===== src/rtl/mem_lsu_pkg.sv =====
// Shared constants for the MEM-stage load/store unit: op codes, FSM encoding, bus widths.
package mem_lsu_pkg;

    localparam int unsigned DATA_W = 32;
    localparam int unsigned ADDR_W = 32;
    localparam int unsigned SEL_W  = 4;
    localparam int unsigned OP_W   = 8;
    localparam int unsigned REG_W  = 5;
    localparam int unsigned CNT_W  = 16;

    localparam logic [OP_W-1:0] EXE_ADDU_OP = 8'b0010_0001;
    localparam logic [OP_W-1:0] EXE_LB_OP   = 8'b1110_0000;
    localparam logic [OP_W-1:0] EXE_LH_OP   = 8'b1110_0001;
    localparam logic [OP_W-1:0] EXE_LW_OP   = 8'b1110_0011;
    localparam logic [OP_W-1:0] EXE_LBU_OP  = 8'b1110_0100;
    localparam logic [OP_W-1:0] EXE_LHU_OP  = 8'b1110_0101;
    localparam logic [OP_W-1:0] EXE_SB_OP   = 8'b1110_1000;
    localparam logic [OP_W-1:0] EXE_SH_OP   = 8'b1110_1001;
    localparam logic [OP_W-1:0] EXE_SW_OP   = 8'b1110_1011;

    typedef enum logic [1:0] {
        ST_IDLE = 2'd0,
        ST_BUSY = 2'd1,
        ST_DONE = 2'd2
    } lsu_state_e;

    function automatic logic is_load(input logic [OP_W-1:0] op);
        return (op == EXE_LB_OP) || (op == EXE_LBU_OP) || (op == EXE_LH_OP) ||
               (op == EXE_LHU_OP) || (op == EXE_LW_OP);
    endfunction

    function automatic logic is_store(input logic [OP_W-1:0] op);
        return (op == EXE_SB_OP) || (op == EXE_SH_OP) || (op == EXE_SW_OP);
    endfunction

endpackage


===== src/rtl/mem_lsu_fmt.sv =====
// Big-endian lane formatting: store byte enables/replication, load extract/extend, misalign flags.
module mem_lsu_fmt
    import mem_lsu_pkg::*;
(
    input  logic [OP_W-1:0]   i_aluop,
    input  logic [1:0]        i_addr_lo,
    input  logic [DATA_W-1:0] i_reg2,
    input  logic [DATA_W-1:0] i_rdata,
    output logic [SEL_W-1:0]  o_sel,
    output logic [DATA_W-1:0] o_wdata,
    output logic [DATA_W-1:0] o_ldata,
    output logic              o_adel,
    output logic              o_ades
);

    logic [7:0]       w_byte;
    logic [15:0]      w_half;
    logic [SEL_W-1:0] w_bsel;
    logic [SEL_W-1:0] w_hsel;

    // Byte 0 lives in bits [31:24], so the shift grows as the address shrinks.
    assign w_byte = 8'(i_rdata >> {~i_addr_lo, 3'b000});
    assign w_half = i_addr_lo[1] ? i_rdata[15:0] : i_rdata[31:16];
    assign w_bsel = 4'b1000 >> i_addr_lo;
    assign w_hsel = i_addr_lo[1] ? 4'b0011 : 4'b1100;

    always_comb begin
        o_sel   = '0;
        o_wdata = i_reg2;
        o_ldata = i_rdata;
        o_adel  = 1'b0;
        o_ades  = 1'b0;
        case (i_aluop)
            EXE_LB_OP:  begin o_sel = w_bsel; o_ldata = {{24{w_byte[7]}}, w_byte}; end
            EXE_LBU_OP: begin o_sel = w_bsel; o_ldata = {24'd0, w_byte}; end
            EXE_LH_OP:  begin o_sel = w_hsel; o_ldata = {{16{w_half[15]}}, w_half}; o_adel = i_addr_lo[0]; end
            EXE_LHU_OP: begin o_sel = w_hsel; o_ldata = {16'd0, w_half}; o_adel = i_addr_lo[0]; end
            EXE_LW_OP:  begin o_sel = 4'b1111; o_adel = |i_addr_lo; end
            EXE_SB_OP:  begin o_sel = w_bsel; o_wdata = {4{i_reg2[7:0]}}; end
            EXE_SH_OP:  begin o_sel = w_hsel; o_wdata = {2{i_reg2[15:0]}}; o_ades = i_addr_lo[0]; end
            EXE_SW_OP:  begin o_sel = 4'b1111; o_ades = |i_addr_lo; end
            default:    ;
        endcase
    end

endmodule


===== src/rtl/mem_lsu.sv =====
// MEM-stage load/store unit: passthrough for ALU ops, single-beat req/ack bus cycle for loads/stores.
module mem_lsu
    import mem_lsu_pkg::*;
#(
    parameter int unsigned TIMEOUT_CYC = 255
) (
    input  logic              clk,
    input  logic              rst,
    input  logic              flush,
    input  logic [REG_W-1:0]  mem_wd,
    input  logic              mem_wreg,
    input  logic [DATA_W-1:0] mem_wdata,
    input  logic [OP_W-1:0]   mem_aluop,
    input  logic [ADDR_W-1:0] mem_addr,
    input  logic [DATA_W-1:0] mem_reg2,
    output logic [REG_W-1:0]  wb_wd,
    output logic              wb_wreg,
    output logic [DATA_W-1:0] wb_wdata,
    output logic              stallreq,
    output logic              exc_adel,
    output logic              exc_ades,
    output logic              bus_err,
    output logic              bus_cyc,
    output logic              bus_we,
    output logic [SEL_W-1:0]  bus_sel,
    output logic [ADDR_W-1:0] bus_addr,
    output logic [DATA_W-1:0] bus_wdata,
    input  logic [DATA_W-1:0] bus_rdata,
    input  logic              bus_ack
);

    lsu_state_e        r_state;
    logic [CNT_W-1:0]  r_cnt;
    logic [DATA_W-1:0] r_ldata;
    logic              r_valid;
    logic              r_bus_err;
    logic              r_bus_cyc;
    logic              r_bus_we;
    logic [SEL_W-1:0]  r_bus_sel;
    logic [ADDR_W-1:0] r_bus_addr;
    logic [DATA_W-1:0] r_bus_wdata;

    logic [SEL_W-1:0]  w_sel;
    logic [DATA_W-1:0] w_wdata;
    logic [DATA_W-1:0] w_ldata;
    logic              w_adel;
    logic              w_ades;
    logic              w_load;
    logic              w_mem;
    logic              w_start;
    logic              w_timeout;
    logic [CNT_W-1:0]  w_cnt_nxt;

    mem_lsu_fmt u_fmt (
        .i_aluop   (mem_aluop),
        .i_addr_lo (mem_addr[1:0]),
        .i_reg2    (mem_reg2),
        .i_rdata   (bus_rdata),
        .o_sel     (w_sel),
        .o_wdata   (w_wdata),
        .o_ldata   (w_ldata),
        .o_adel    (w_adel),
        .o_ades    (w_ades)
    );

    assign w_load    = is_load(mem_aluop);
    assign w_mem     = w_load | is_store(mem_aluop);
    assign w_start   = (r_state == ST_IDLE) && w_mem && !w_adel && !w_ades && !flush;
    assign w_cnt_nxt = r_cnt + CNT_W'(1);
    assign w_timeout = (TIMEOUT_CYC != 0) && (w_cnt_nxt == CNT_W'(TIMEOUT_CYC));

    // Transaction FSM; a flush seen while BUSY only poisons the result, the bus cycle runs to completion.
    always_ff @(posedge clk) begin
        if (rst) begin
            r_state     <= ST_IDLE;
            r_cnt       <= '0;
            r_ldata     <= '0;
            r_valid     <= 1'b0;
            r_bus_err   <= 1'b0;
            r_bus_cyc   <= 1'b0;
            r_bus_we    <= 1'b0;
            r_bus_sel   <= '0;
            r_bus_addr  <= '0;
            r_bus_wdata <= '0;
        end else begin
            r_bus_err <= 1'b0;
            case (r_state)
                ST_IDLE: begin
                    if (w_start) begin
                        r_bus_cyc   <= 1'b1;
                        r_bus_we    <= !w_load;
                        r_bus_sel   <= w_sel;
                        r_bus_addr  <= {mem_addr[ADDR_W-1:2], 2'b00};
                        r_bus_wdata <= w_wdata;
                        r_cnt       <= '0;
                        r_valid     <= 1'b1;
                        r_state     <= ST_BUSY;
                    end
                end
                ST_BUSY: begin
                    if (flush) r_valid <= 1'b0;
                    if (bus_ack) begin
                        r_ldata   <= w_ldata;
                        r_bus_cyc <= 1'b0;
                        r_bus_we  <= 1'b0;
                        r_state   <= ST_DONE;
                    end else if (w_timeout) begin
                        r_bus_cyc <= 1'b0;
                        r_bus_we  <= 1'b0;
                        r_bus_err <= 1'b1;
                        r_valid   <= 1'b0;
                        r_state   <= ST_DONE;
                    end else begin
                        r_cnt <= w_cnt_nxt;
                    end
                end
                ST_DONE: r_state <= ST_IDLE;
                default: r_state <= ST_IDLE;
            endcase
        end
    end

    // Writeback and stall are combinational so passthrough ops cost no cycle.
    always_comb begin
        wb_wd    = mem_wd;
        wb_wreg  = mem_wreg;
        wb_wdata = mem_wdata;
        stallreq = 1'b0;
        case (r_state)
            ST_IDLE: begin
                if (w_mem) begin
                    wb_wreg  = 1'b0;
                    stallreq = w_start;
                end
            end
            ST_BUSY: begin
                wb_wreg  = 1'b0;
                stallreq = 1'b1;
            end
            ST_DONE: begin
                wb_wreg = w_load && mem_wreg && r_valid && !flush;
                if (w_load) wb_wdata = r_ldata;
            end
            default: wb_wreg = 1'b0;
        endcase
    end

    assign exc_adel  = w_adel;
    assign exc_ades  = w_ades;
    assign bus_err   = r_bus_err;
    assign bus_cyc   = r_bus_cyc;
    assign bus_we    = r_bus_we;
    assign bus_sel   = r_bus_sel;
    assign bus_addr  = r_bus_addr;
    assign bus_wdata = r_bus_wdata;

endmodule


===== config.mk =====
export PLATFORM = asap7
export DESIGN_NAME = mem_lsu
export DESIGN_NICKNAME = d
export VERILOG_FILES = /design/src/rtl/mem_lsu_pkg.sv /design/src/rtl/mem_lsu_fmt.sv /design/src/rtl/mem_lsu.sv
export SDC_FILE = /design/constraint.sdc
export NUM_CORES = 1
export LEC_CHECK = 0
export BUFFER_PORTS_ARGS = -buffer_cell BUFx2_ASAP7_75t_R
export CAP_MARGIN = 20
export CORE_MARGIN = 1.5
export CORE_UTILIZATION = 57
export CORNER = WC
export CTS_CLUSTER_SIZE = 16
export DETAILED_ROUTE_END_ITERATION = 8
export PLACE_DENSITY = 0.87
export SYNTH_ARGS = -nofsm -noshare
export SYNTH_HDL_FRONTEND = slang
export SYNTH_HIERARCHICAL = 1
export SYNTH_MINIMUM_KEEP_SIZE = 0
export SYNTH_SLANG_ARGS = --single-unit

===== constraint.sdc =====
# times in ps, capacitances in fF
create_clock -name clk -period 1090 [get_ports clk]
set_input_delay 109 -clock clk [delete_from_list [all_inputs] [get_ports clk]]
set_output_delay 109 -clock clk [all_outputs]
set_load 5 [all_outputs]

* After elaboration in Yosys (flattened, before gate mapping)
Index checks and enable logic that the tools add are counted.
** Storage, ports and cells
- Bits of input ports :: 146
- Bits in registers :: 120
- Logic and storage cells :: 94
- Output and inout port bits :: 112
** Operators by class
- Mux-type cells :: 32
- Add/sub/neg operators :: 1
- Bitwise logic cells :: 3
- Shifts and indexed selects :: 2
- Reductions and logical operators :: 31
- Eq/ne operators :: 15
** Operators by type and width (number)
- one-hot mux 32 bit (4 select lines) :: 1
- equality test 8 bit, second input constant :: 8
- two-way mux 16 bit :: 4
- two-way mux 32 bit :: 2
- one-hot mux 32 bit (2 select lines) :: 1
- one-hot mux 16 bit (2 select lines) :: 1
- >> shifter 32 x 5 -> 8 bit :: 1
- adder 16 x 1 -> 16 bit, second input constant :: 1
- equality test 16 x 8 -> 1 bit, second input constant :: 1
- one-hot mux 1 bit (2 select lines) :: 7
- one-hot mux 4 bit (3 select lines) :: 1
- two-way mux 1 bit :: 10
- OR reduction 3 bit :: 3
- AND reduction 2 bit :: 4
- logical AND 1 bit :: 7
- logical OR 1 bit :: 6
- two-way mux 2 bit :: 3
- != test 2 bit, second input constant :: 3
- OR reduction 2 bit :: 3
- zero test 1 bit :: 4
- two-way mux 4 bit :: 1
- one-hot mux 2 bit (2 select lines) :: 1
- AND reduction 4 bit :: 1
- >> shifter 4 x 2 -> 4 bit, first input constant :: 1
- other kinds (9) :: 9

* Longest topological paths before layout
Gate-level depths: netlist of the first run.
- Depth in word-level cells :: 12
- Mapped depth :: 11
- Depth with buffers taken out :: 8

* Hierarchy
Netlist of the first run, hierarchy kept.
** By module, submodules not included
- mem_lsu :: cells an instance 765, times used 1, area an instance 90.644 µm², seq. area each 34.992 µm²
- mem_lsu_fmt :: cells an instance 208, times used 1, area an instance 21.024 µm², seq. area each 0.000 µm²

* Least setup slack after synthesis of the first run
OpenSTA, ideal clock, no wires.
- Path kind :: input -> register
- Start point :: input mem_addr[1]
- End point :: register r_cnt[6]
- Arrival :: 632.9 ps
- Buffers on the path :: 4
- Data required time :: 1061.2 ps
- Stages :: 11
- Library setup time :: 28.8 ps
- Setup slack :: 428.3 ps
- Path through :: BUFx2 BUFx2 AO21x1 AND4x1 OR5x1 OR3x1 BUFx2 BUFx2 AND2x2 AND3x1 OA31x2
** Between the ends
- Longest elaborated chain between the ends :: 8
- Elaborated cells between the ends (all ways) :: 10
- Those cells by class :: eq/ne: 1; mux: 2; reduce/logical: 7
** RTL lines
- start: declaration :: line mem_lsu.sv:14 : input logic [ADDR_W-1:0] mem_addr,
- OR reduction 2 bit :: line mem_lsu_fmt.sv:38 : EXE_LW_OP: begin o_sel = 4'b1111; o_adel = |i_addr_lo; end
- one-hot mux 1 bit (2 select lines) :: line mem_lsu_fmt.sv:33 : case (i_aluop)
- via exc_adel :: line mem_lsu.sv:20 : output logic exc_adel,
- zero test 1 bit :: line mem_lsu.sv:68 : assign w_start = (r_state == ST_IDLE) && w_mem && !w_adel && !w_ades && !flush;
- logical AND 1 bit (3 in series) :: line mem_lsu.sv:68
- != test 2 bit (no line)
- AND reduction 4 bit (no line)
- end signal: assignment :: line mem_lsu.sv:114 : r_cnt <= w_cnt_nxt;
- end: declaration :: line mem_lsu.sv:33 : logic [CNT_W-1:0] r_cnt;
The timed path passes the listed nets, and every way through them passes these cells.
A chain may end at the register's enable or synchronous reset.

* Final worst setup path of the first run
- Start point :: input mem_aluop[7]
- End point :: output wb_wdata[7]
** Between the ends
- Longest elaborated chain between the ends :: 7
- Elaborated cells between the ends (all ways) :: 11
- Those cells by class :: eq/ne: 5; mux: 2; reduce/logical: 4
** RTL lines
- start: declaration :: line mem_lsu.sv:13 : input logic [OP_W-1:0] mem_aluop,
- equality test 8 bit :: line mem_lsu_pkg.sv:28 : return (op == EXE_LB_OP) || (op == EXE_LBU_OP) || (op == EXE_LH_OP) ||
- logical OR 1 bit (3 in series) :: line mem_lsu_pkg.sv:28
- logical OR 1 bit * :: line mem_lsu_pkg.sv:29 : (op == EXE_LHU_OP) || (op == EXE_LW_OP);
- two-way mux 32 bit * :: line mem_lsu.sv:142 : if (w_load) wb_wdata = r_ldata;
- two-way mux 32 bit * :: line mem_lsu.sv:129 : case (r_state)
- end: declaration :: line mem_lsu.sv:18 : output logic [DATA_W-1:0] wb_wdata,
Every way passes the cells marked *; elsewhere a longest branch is shown, timed or not.

==> results.md, run 1 <==
- Final instance area: between 100 and 150 um^2
- Die W: 17.0 um
- DPL Wire Length: 2.03 mm
- Cts hold-fix bufs: 0
- Vias: 8989
- Gr usage total: 11.1%
- Die H: 17.0 um
- Initial drt markers: 300
- Power Dens Cells: 2160 nW/um^2
- Synth warn: 33
- Clk pwr share: 48.9%
- Post-cts gate resize count: 0
- M2 Wirelength: roughly 950 um
- Clock sinks: 120
- Final Setup Violations: 0
- CTS Buffer Depth: 2
- Net Sw Frac: 24.5%
- Hold slack: 30.5 ps
- Hold WC Path Type: primary input to flip-flop
- Sequential share of power: 38.6%
- Post-CTS setup buffers: 0
- Vias in the first global route: about 8100
- Pins Over Slew Limit: 0
- Routed wl M3: 1.20 mm
- Relative slew slack: 17.4%
- Share of cells above drive strength 1: 54.2%
- Syn avg cell area: ~0.11 um^2
- Pre-Repair DR Iteration Count: 5
- Fraction of the cycle the final worst path needs: 63.1%
- M4 wire len: 414 um
- Int Pwr: between 0.0002 and 0.00025 W
- CTS tree: built
- Core area: roughly 190 um^2
- Critical path arrival: slightly below 600 ps
- Root Driver: BUFx4
- Post-Route WL: 2.74 mm
- Crit start category: primary input
- Largest net degree at the start of global routing: 78
- Combinational power share: 12.5%
- DRC Markers: 0
- RSZ-0062 raised after global routing: false
- Post-Synthesis Cells: 973
- Synth async-reset ratio: 0%
- Syn-to-layout area delta: 12.8%
- CP Data Required Time: approximately 980 ps
- Net load switching power: roughly 0.000067 W
- Transition time of the tightest slew-check pin: 264 ps
- F_max: about 1500 MHz
- Wire length per cell: ~2.3 um
- Leak: 1710 nW
- Primary FF master, synth: DFFHQNx1
- Crit end category: output pin
- Nets: 1206
- MaxCap Viol Count: 0
- VDD IR max: 1.16 mV
- Num CTS Buffers: 17
- Share of the yosys chip area belonging to registers: 31.3%
- CP Class: primary input to output pin
- Syn Std Cell Area: 112 um^2
- Initial Util: roughly three fifths
- Post-DRT Antenna Nets: 0
- Placer Congestion: between 0.5 and 0.6
- Worst Skew: 10.3 ps
- Clock Pin Slew Worst Setup and Hold Paths: approximately 23 ps
- Placed Area: 119 um^2
- Max Fanout on Critical Path: 65
- Vias per cell: between 7 and 8
- N_diodes: 0
- Port buffer count: roughly 250
- Setup TNS: 0 ps
- Netlist cell types: 42
- Clock latency on the worst-skew pair: 126 ps
- Final Hold Fails: 0
- First-pass GRT wire length: 4.08 mm
- H-tree levels: 4
- Total gr overflow: 0
- IO Pins: 258
- Status: finished clean
- #FFs+latches synth: 120
- Final Critical Period: 688 ps
- Row cnt: roughly 50
- DIE AREA: just under 300 um^2
-- cell type report --
cell class,count,area [um^2]
clock buffer,22,5.09
clock inverter,10,1.52
fill,980,65.8
inverter,101,4.48
multi-input combinational,567,58.5
sequential,120,35.0
tap,102,2.97
tie,2,0.0875
timing repair buffer,251,18.4
-- registers in the layout, summed over array words and instances (netlist names), 2 cells and up --
signal / count
bus_wdata: 32
r_cnt: 16
r_state: 2
r_ldata: 32
bus_addr: 30
bus_sel: 4
-- critical path, stage by stage --
cell	delay (ps)
BUFx2	36
INVx1	17
OR4x1	81
OR3x1	57
OR3x1	46
BUFx5	64
NOR2x1	38
AO21x1	33
BUFx2	43
-- metrics by stage --
step	instances	utilization, %	total power [W]	worst slack [ps]
floorplan	974	-	0.000133	428
global placement	1143	62.2	0.000142	389
detailed placement	1143	62.2	0.000143	379
CTS	1175	65.7	0.000273	403
global route	1175	65.7	0.000278	398
finish	1175	65.7	0.000272	402
-- cells in the final DEF (no fill, tap or decap), types with 4 or more instances in the layout --
master / synthesis / final
INVx6: 0 / 4
AND4x1: 12 / 12
INVx1: 99 / 98
OA31x2: 5 / 5
OR2x2: 71 / 71
BUFx10: 0 / 18
BUFx2: 171 / 247
OA21x2: 31 / 31
NAND2x1: 45 / 45
DFFHQNx1: 120 / 120
AO222x2: 7 / 7
NOR2x1: 47 / 47
AO21x2: 23 / 23
OR4x1: 7 / 7
OR3x1: 14 / 14
AO32x1: 10 / 10
OA211x2: 108 / 108
AO221x1: 24 / 24
AND2x2: 39 / 39
AND3x1: 21 / 21
AO21x1: 74 / 74
OR5x1: 6 / 6
-- layer usage --
metal	share of wire [%]	GRT usage, %
M4	15	5.14
M5	6.5	4.92
M6	0	0
M7	0.11	0.0992
M3	44	19.9
M2	35	24.7
-- synth_stat cells, types with 11 or more instances --
| library cell | instances | share of area (%) |
|---|---|---|
| NAND2x1 | 45 | 3.5 |
| BUFx3 | 11 | 0.86 |
| AO21x2 | 23 | 2.1 |
| NOR2x1 | 47 | 3.7 |
| AND4x1 | 12 | 1.1 |
| AO221x1 | 24 | 3.1 |
| OA21x2 | 31 | 2.8 |
| AO21x1 | 74 | 5.8 |
| OA211x2 | 108 | 11 |
| AND3x1 | 21 | 1.6 |
| INVx1 | 99 | 3.9 |
| DFFHQNx1 | 120 | 31 |
| OR3x1 | 14 | 1.1 |
| BUFx2 | 171 | 11 |
| OR2x2 | 71 | 5.6 |
| AND2x2 | 39 | 3.1 |
-- final timing paths --
path                                     to  depth (start not counted)  slack (ps)          from
worst max-delay path            wb_wdata[7]                          9         402  mem_aluop[7]
worst min-delay path               r_cnt[8]                          2          30           rst
worst max register to register    r_cnt[11]                          6         464      r_cnt[1]
worst min register to register       bus_we                          2         101        bus_we
-- kinds of logic (layout without fill, tap and decap cells) --
logic type	count (synthesis)	after routing	synth area share [%]
xor+xnor	3	3	0.431
simple gates	272	272	22.3
flops	120	120	31.3
compound gates	292	292	29.6
buf+inv	285	384	16.3
other cells	1	2	0.0392
-- power by group through the flow --
stage	Combinational, W	Clock [W]	Sequential [W]
2_1_floorplan	0.0000243	0	0.000109
3_3_place_gp	0.0000338	0	0.000109
3_5_place_dp	0.0000340	0	0.000109
4_1_cts	0.0000341	0.000134	0.000105
5_1_grt	0.0000354	0.000138	0.000105
6_report	0.0000342	0.000133	0.000105
Power figures use the tool's default switching activity.
==> inputs of run 2 (changes only) <==
--- a/config.mk
+++ b/config.mk
@@ -5,14 +5,15 @@
 export SDC_FILE = /design/constraint.sdc
 export NUM_CORES = 1
 export LEC_CHECK = 0
+export ABC_AREA = 1
 export BUFFER_PORTS_ARGS = -buffer_cell BUFx2_ASAP7_75t_R
 export CAP_MARGIN = 20
 export CORE_MARGIN = 1.5
-export CORE_UTILIZATION = 57
+export CORE_UTILIZATION = 55
 export CORNER = WC
 export CTS_CLUSTER_SIZE = 16
 export DETAILED_ROUTE_END_ITERATION = 8
-export PLACE_DENSITY = 0.87
+export PLACE_DENSITY = 0.83
 export SYNTH_ARGS = -nofsm -noshare
 export SYNTH_HDL_FRONTEND = slang
 export SYNTH_HIERARCHICAL = 1
==> constraint.sdc (replaced) <==
# times in ps, capacitances in fF
create_clock -name clk -period 690 [get_ports clk]
set_input_delay 69 -clock clk [delete_from_list [all_inputs] [get_ports clk]]
set_output_delay 69 -clock clk [all_outputs]
set_load 5 [all_outputs]
==> run 2 against run 1 <==
  * Final cell count increased by 23%
  * Cell area up 22%
  * Count of clock-buffer cells in the layout fell by 3
==> results.md, run 2 <==
- N_diodes: 0 (unchanged)
- Crit-path leading delay family: buffers and inverters (was simple AND/OR/NAND/NOR gates)
- F_max: 1650 MHz
- Post-CTS setup buffers: 0 (unchanged)
- Primary FF master, synth: DFFHQNx1 (unchanged)
- Final Instance Count excl. Fillers: 1448 (was 1175)
- Complex-gate fraction of the synthesized area: 26.3% (was 29.6%)
- Power Dens Cells: 2690 nW/um^2 (was 2160 nW/um^2)
- Vias in the first global route: 9520 (was 8093)
- Hold depth: 3 (was 2)
- Core area: 234 um^2 (was 192 um^2)
- Nets: 1469 (was 1206)
- CP Class: flip-flop to output pin (was primary input to output pin)
- Worst Setup SP: r_state[1] (was mem_aluop[7])
- Post-Synthesis Cells: 1108 (was 973)
- M2 Wirelength: 1.09 mm (was 946 um)
- Status: finished clean (unchanged)
- Most frequent cells in the layout: 307 x BUFx2, 154 x INVx1, 137 x OA21x2, 120 x DFFHQNx1, 111 x NAND2x1 (was 247 x BUFx2, 120 x DFFHQNx1, 108 x OA211x2, 98 x INVx1, 74 x AO21x1)
- Reg2Reg Depth: 10 (was 6)
- Area of the multi-input gates: 79.2 um^2 (was 58.5 um^2)
- Final instance area: 154 um^2 (was 126 um^2)
- Largest net degree at the start of global routing: 62 (was 78)
- Clock Pin Slew Worst Setup and Hold Paths: 25 ps (was 23 ps)
- Top-count cell post-synth: INVx1 (was BUFx2)
- Synth warn: 33 (unchanged)
- Total gr overflow: 0 (unchanged)
- Max Fanout on Critical Path: 32 (was 65)
- CTS Buffer Depth: 2 (unchanged)
- CP bufs+invs: 3 (was 4)
- R2R Path Start: r_cnt[4] (was r_cnt[1])
- Root Driver: BUFx4 (unchanged)
- DRC Markers: 0 (unchanged)
- Pins Over Slew Limit: 0 (unchanged)
- Port buffer count: 245 (unchanged)
- Post-synth top cells: 158 x INVx1, 137 x OA21x2, 120 x DFFHQNx1 (was 171 x BUFx2, 120 x DFFHQNx1, 108 x OA211x2)
- CTS tree: built (unchanged)
- Crit end category: output pin (unchanged)
- Die W: 18.5 um (was 17.0 um)
- Pre-Repair DR Iteration Count: 4 (was 5)
- Final Hold Fails: 0 (unchanged)
- Placed insts: 1370 (was 1143)
- Netlist cell types: 32 (was 42)
- M4 wire len: 290 um (was 414 um)
- Transition time of the tightest slew-check pin: 275 ps (was 264 ps)
- Setup TNS: 0 ps (unchanged)
- #FFs+latches synth: 120 (unchanged)
- Clock latency on the worst-skew pair: 123 ps (was 126 ps)
- Fraction of the cycle the final worst path needs: 87.6%
- DPL Wire Length: 2.34 mm (was 2.03 mm)
- Num CTS Buffers: 17 (unchanged)
- H-tree levels: 4 (unchanged)
- MaxCap Viol Count: 0 (unchanged)
- CP Data Required Time: 621 ps (was 981 ps)
- Share of cells above drive strength 1: 47.2% (was 54.2%)
- VDD IR max: 1.69 mV (was 1.16 mV)
- Placer Congestion: 0.592 (was 0.586)
- CP peak stage delay: 100 ps (was 81 ps)
- Simple-gate area share of the yosys netlist: 33.1% (was 22.3%)
- Die H: 18.5 um (was 17.0 um)
- Worst hold start: mem_addr[30] (was rst)
- Leak: 1980 nW (was 1710 nW)
- Gr usage total: 10.8% (was 11.1%)
- Worst path cell trace: INVx1, AND3x1, BUFx2, AND2x2, AO21x1, BUFx2 (was BUFx2, INVx1, OR4x1, OR3x1, OR3x1, BUFx5, NOR2x1, AO21x1, BUFx2)
- Post-DRT Antenna Nets: 0 (unchanged)
- Crit. path cell count: 6 (was 9)
- Syn avg cell area: 0.119 um^2 (was 0.115 um^2)
- Flip-flop and latch area: 35.0 um^2 (unchanged)
- Syn-to-layout area delta: 16.9% (was 12.8%)
- Final Critical Period: 604 ps
- Row cnt: 56 (was 51)
- Hold WC Path Type: primary input to flip-flop (unchanged)
- Post-synthesis xor/xnor area fraction: 0.618% (was 0.431%)
- Area leader, netlist: DFFHQNx1 (unchanged)
- Fillers: 1161 (was 980)
- Relative slew slack: 14.1% (was 17.4%)
- Vias per cell: 6.92 (was 7.65)
- Crit start category: flip-flop (was primary input)
- Critical path arrival: 535 ps (was 579 ps)
- Ranking of synthesized cells by area: DFFHQNx1 27%, OA21x2 11%, NAND3x1 8.1% (was DFFHQNx1 31%, OA211x2 11%, BUFx2 11%)
- Post-Route WL: 3.09 mm (was 2.74 mm)
- Wire length per cell: 2.13 um (was 2.33 um)
- Commonest non-fill, non-tap cell in the layout: BUFx2 (unchanged)
- Initial Util: 56.5% (was 58.2%)
- Worst Skew: 9.22 ps (was 10.3 ps)
- RSZ-0062 raised after global routing: false (unchanged)
- Syn Std Cell Area: 132 um^2 (was 112 um^2)
- Slowest CP cell: DFFHQNx1 (was OR4x1)
- Placed Area: 145 um^2 (was 119 um^2)
- Routed wl M3: 1.47 mm (was 1.20 mm)
- Post-synthesis adder-cell area fraction: 0% (unchanged)
- Initial drt markers: 316 (was 300)
- Most used cell, CP: BUFx2
- Final Setup Violations: 0 (unchanged)
- IO Pins: 258 (unchanged)
- Main combinational cell family by area after synthesis: simple AND/OR/NAND/NOR gates (was compound AO/OA/AOI/OAI gates)
- Synth async-reset ratio: 0% (unchanged)
- First-pass GRT wire length: 4.81 mm (was 4.08 mm)
- DIE AREA: 342 um^2 (was 289 um^2)
- Clock sinks: 120 (unchanged)
- Share of the yosys chip area belonging to registers: 26.5% (was 31.3%)
- Vias: 10000 (was 8989)
- Synth top area share: 26.5% (was 31.3%)
==> run 2: changes by cell type in the layout (fill, tap and decap cells not counted), sizes merged, moves of 63 or more <==
cell,change
NAND2,+78
INV,+64
OA21,+106
OA211,-76
OR2,-69
OAI21,+63
NAND3,+89
==> run 2: per-layer routing <==
layer  track usage (%)  vias up  share of wire (%)
M6              0.0180        0                  0
M7                   0        -                  0
M3                21.1      621                 48
M1                   -     3965                  -
M4                3.51      204                9.4
M2                23.2     5226                 35
M5                4.72        2                7.6
==> run 2: what timing repair did <==
action	CTS	global route
resized for setup	0	0
hold buffers	38	8
hold endpoints to repair	38	8
==> run 2: cell type report <==
| cell class | instances | share of cell area (%) |
|---|---|---|
| clock inverters | 13 | 1.40 |
| tie cells | 2 | 0.0567 |
| repair buffers | 315 | 15.1 |
| inverters | 164 | 4.79 |
| multi-input cells | 703 | 51.4 |
| flip-flops and latches | 120 | 22.7 |
| well taps | 112 | 2.12 |
| clock buffers | 19 | 2.51 |
==> run 2: path summary, 6_finish.rpt <==
kind                   to  slack (ps)
max           wb_wdata[8]          86
min          bus_addr[30]           6
min reg2reg       bus_cyc          93
max reg2reg    r_state[1]         127
==> run 2: kinds of logic after synthesis <==
logic type	count (synthesis)
simple gates	371
compound gates	327
buf+inv	284
other cells	1
flops	120
xor+xnor	5
==> run 2: report_power, final <==
part           switching [W]  total [W]  internal [W]
Combinational      0.0000375  0.0000672     0.0000281
Clock              0.0000801   0.000182      0.000102
Sequential       0.000000430   0.000165      0.000165
Total               0.000118   0.000415      0.000295
==> run 2: tightest hold or removal path: stages <==
cell and delay [ps]:
BUFx2 23, BUFx2 26, OA21x2 34
==> run 2: through the flow <==
| stage | worst slack, ps | total power [W] | utilization (%) | hold WS (ps) |
|---|---|---|---|---|
| 2_1_floorplan | 86.0 | 0.000216 | - | 86.1 |
| 3_3_place_gp | 80.0 | 0.000234 | 62.1 | 92.2 |
| 3_5_place_dp | 77.3 | 0.000235 | 62.1 | 94.3 |
| 4_1_cts | 79.9 | 0.000415 | 65.8 | 2.92 |
| 5_1_grt | 59.0 | 0.000424 | 66.1 | 0.201 |
| 6_report | 85.6 | 0.000415 | 66.1 | 6.44 |
==> inputs of run 3 (changes only) <==
--- a/config.mk
+++ b/config.mk
@@ -13,6 +13,7 @@
 export CORNER = WC
 export CTS_CLUSTER_SIZE = 16
 export DETAILED_ROUTE_END_ITERATION = 8
+export GPL_TIMING_DRIVEN = 0
 export PLACE_DENSITY = 0.83
 export SYNTH_ARGS = -nofsm -noshare
 export SYNTH_HDL_FRONTEND = slang
==> run 3 against run 2 <==
  * Setup slack got worse by 20 ps
  * Worst hold slack better by 1.0 ps
  * Via count increased by 6.6%
  * Clock power increased by 12%
  * Non-clock buffer count increased by 96
  * Count of clock-buffer cells in the layout up 2
  * Sequential cell count stayed put
  * First-iteration DRC count is 53% lower
  * Utilization up 3.7 points
  * Clock skew down 1.5 ps
==> results.md, run 3 (synthesized netlist as in run 2, its figures left out) <==
- Initial drt markers: 148 (was 316)
- Post-cts gate resize count: 0 (unchanged)
- DIE AREA: 342 um^2 (unchanged)
- Root Driver: BUFx4 (unchanged)
- Crit start category: flip-flop (unchanged)
- Syn-to-layout area delta: 23.4% (was 16.9%)
- N_diodes: 0 (unchanged)
- M4 wire len: 340 um (was 290 um)
- Power Dens Cells: 2710 nW/um^2 (was 2690 nW/um^2)
- Wire length per cell: 2.17 um (was 2.13 um)
- Pre-Repair DR Iteration Count: 6 (was 4)
- Max Fanout on Critical Path: 10 (was 32)
- CTS tree: built (unchanged)
- Core area: 234 um^2 (unchanged)
- Final Critical Period: 625 ps (was 604 ps)
- Post-Route WL: 3.34 mm (was 3.09 mm)
- Vias in the first global route: 9933 (was 9520)
- CP Data Required Time: 621 ps (about the same)
- Slowest CP cell: DFFHQNx1 (unchanged)
- Leak: 2210 nW (was 1980 nW)
- RSZ-0062 raised after global routing: false (unchanged)
- Initial Util: 56.5% (unchanged)
- Setup TNS: 0 ps (unchanged)
- Clock Pin Slew Worst Setup and Hold Paths: 24 ps (was 25 ps)
- Row cnt: 56 (unchanged)
- Fillers: 1215 (was 1161)
- Routed wl M3: 1.57 mm (was 1.47 mm)
- Port buffer count: 248 (was 245)
- M2 Wirelength: 1.16 mm (was 1.09 mm)
- Setup slack, reg-to-reg: 116 ps (was 127 ps)
- Worst path cell trace: INVx1, AND3x1, INVx1, BUFx2, AO21x1, BUFx2 (was INVx1, AND3x1, BUFx2, AND2x2, AO21x1, BUFx2)
- CTS Buffer Depth: 2 (unchanged)
- CP Class: flip-flop to output pin (unchanged)
- MaxCap Viol Count: 0 (unchanged)
- Most frequent cells in the layout: 393 x BUFx2, 158 x INVx1, 137 x OA21x2, 120 x DFFHQNx1, 111 x NAND2x1 (was 307 x BUFx2, 154 x INVx1, 137 x OA21x2, 120 x DFFHQNx1, 111 x NAND2x1)
- Transition time of the tightest slew-check pin: 175 ps (was 275 ps)
- Flip-flop and latch area: 35.0 um^2 (unchanged)
- Crit end category: output pin (unchanged)
- DPL Wire Length: 2.63 mm (was 2.34 mm)
- Final Hold Fails: 0 (unchanged)
- Nets: 1565 (was 1469)
- Commonest non-fill, non-tap cell in the layout: BUFx2 (unchanged)
- Critical path arrival: 556 ps (was 535 ps)
- H-tree levels: 4 (unchanged)
- Clock latency on the worst-skew pair: 124 ps (was 123 ps)
- Post-DRT Antenna Nets: 0 (unchanged)
- Largest net degree at the start of global routing: 17 (was 62)
- DRC Markers: 0 (unchanged)
- Share of cells above drive strength 1: 50.4% (was 47.2%)
- Vias per cell: 6.92 (about the same)
- IO Pins: 258 (unchanged)
- Gr usage total: 11.6% (was 10.8%)
- Hold WC Path Type: primary input to flip-flop (unchanged)
- Placer Congestion: 0.593 (was 0.592)
- Total gr overflow: 0 (unchanged)
- F_max: 1600 MHz (was 1650 MHz)
- Vias: 10700 (was 10000)
- Placed Area: 153 um^2 (was 145 um^2)
- Pins Over Slew Limit: 0 (unchanged)
- Die W: 18.5 um (unchanged)
- Final Setup Violations: 0 (unchanged)
- First-pass GRT wire length: 5.09 mm (was 4.81 mm)
- CP peak stage delay: 100 ps (about the same)
- Status: finished clean (unchanged)
- VDD IR max: 1.48 mV (was 1.69 mV)
- Die H: 18.5 um (unchanged)
- Post-CTS setup buffers: 0 (unchanged)
- Clock sinks: 120 (unchanged)
- Relative slew slack: 45.3% (was 14.1%)
- Num CTS Buffers: 17 (unchanged)
- Fraction of the cycle the final worst path needs: 90.5% (was 87.6%)
- Cts hold-fix bufs: 30 (was 38)
- Area of the multi-input gates: 79.2 um^2 (unchanged)
- Worst Skew: 7.71 ps (was 9.22 ps)
- Final instance area: 163 um^2 (was 154 um^2)
## run 3: report_power, final
part           leakage (nW)  internal, W  switching [W]  total (W)
registers               302     0.000165    0.000000424   0.000165
logic                  1790    0.0000310      0.0000395  0.0000722
clock network           121     0.000124      0.0000797   0.000204
total                  2210     0.000320       0.000120   0.000441
## run 3: worst paths after layout
| path | from | to | cells past startpoint |
|---|---|---|---|
| setup reg to reg | r_cnt[4] | r_cnt[14] | 11 |
| hold / removal | mem_addr[15] | bus_addr[15] | 3 |
| hold reg to reg | bus_cyc | bus_cyc | 3 |
| setup / recovery | r_state[1] | wb_wdata[8] | 6 |
## run 3: worst max-delay path: cells and delay by family, from the launching register on
kind                   cells  cell delay, ps
AOI/OAI and AO/OA          1              47
buffers and inverters      4             213
DFF                        1             100
and+or+nand+nor            1              70
## run 3: layer usage
layer,up-vias,track usage (%),share of wire [%]
M5,0,5.83,8.3
M1,4160,-,-
M4,208,3.41,10
M3,718,22.4,47
M7,-,0,0
M2,5598,25.0,35
M6,0,0,0
## run 3: cell type report
cell class,instances,share of cell area (%)
plain buffers,120,6.42
clock buffers,21,2.92
clock inverters,11,0.993
inverters,164,4.47
multi-input cells,703,48.6
flip-flops and latches,120,21.5
well taps,112,2.00
tie cells,2,0.0537
repair buffers,291,13.0
## run 3: per-stage QoR
stage	total power, W	util (%)	cells	hold slack (ps)	setup WS, ps
3_5_place_dp	0.000240	65.7	1469	93.8	49.4
3_3_place_gp	0.000239	65.7	1469	92.4	53.9
4_1_cts	0.000441	69.4	1531	3.34	59.5
5_1_grt	0.000451	69.8	1544	-0.331	42.9
2_1_floorplan	0.000216	-	1109	86.1	86.0
6_report	0.000441	69.8	1544	7.47	65.3
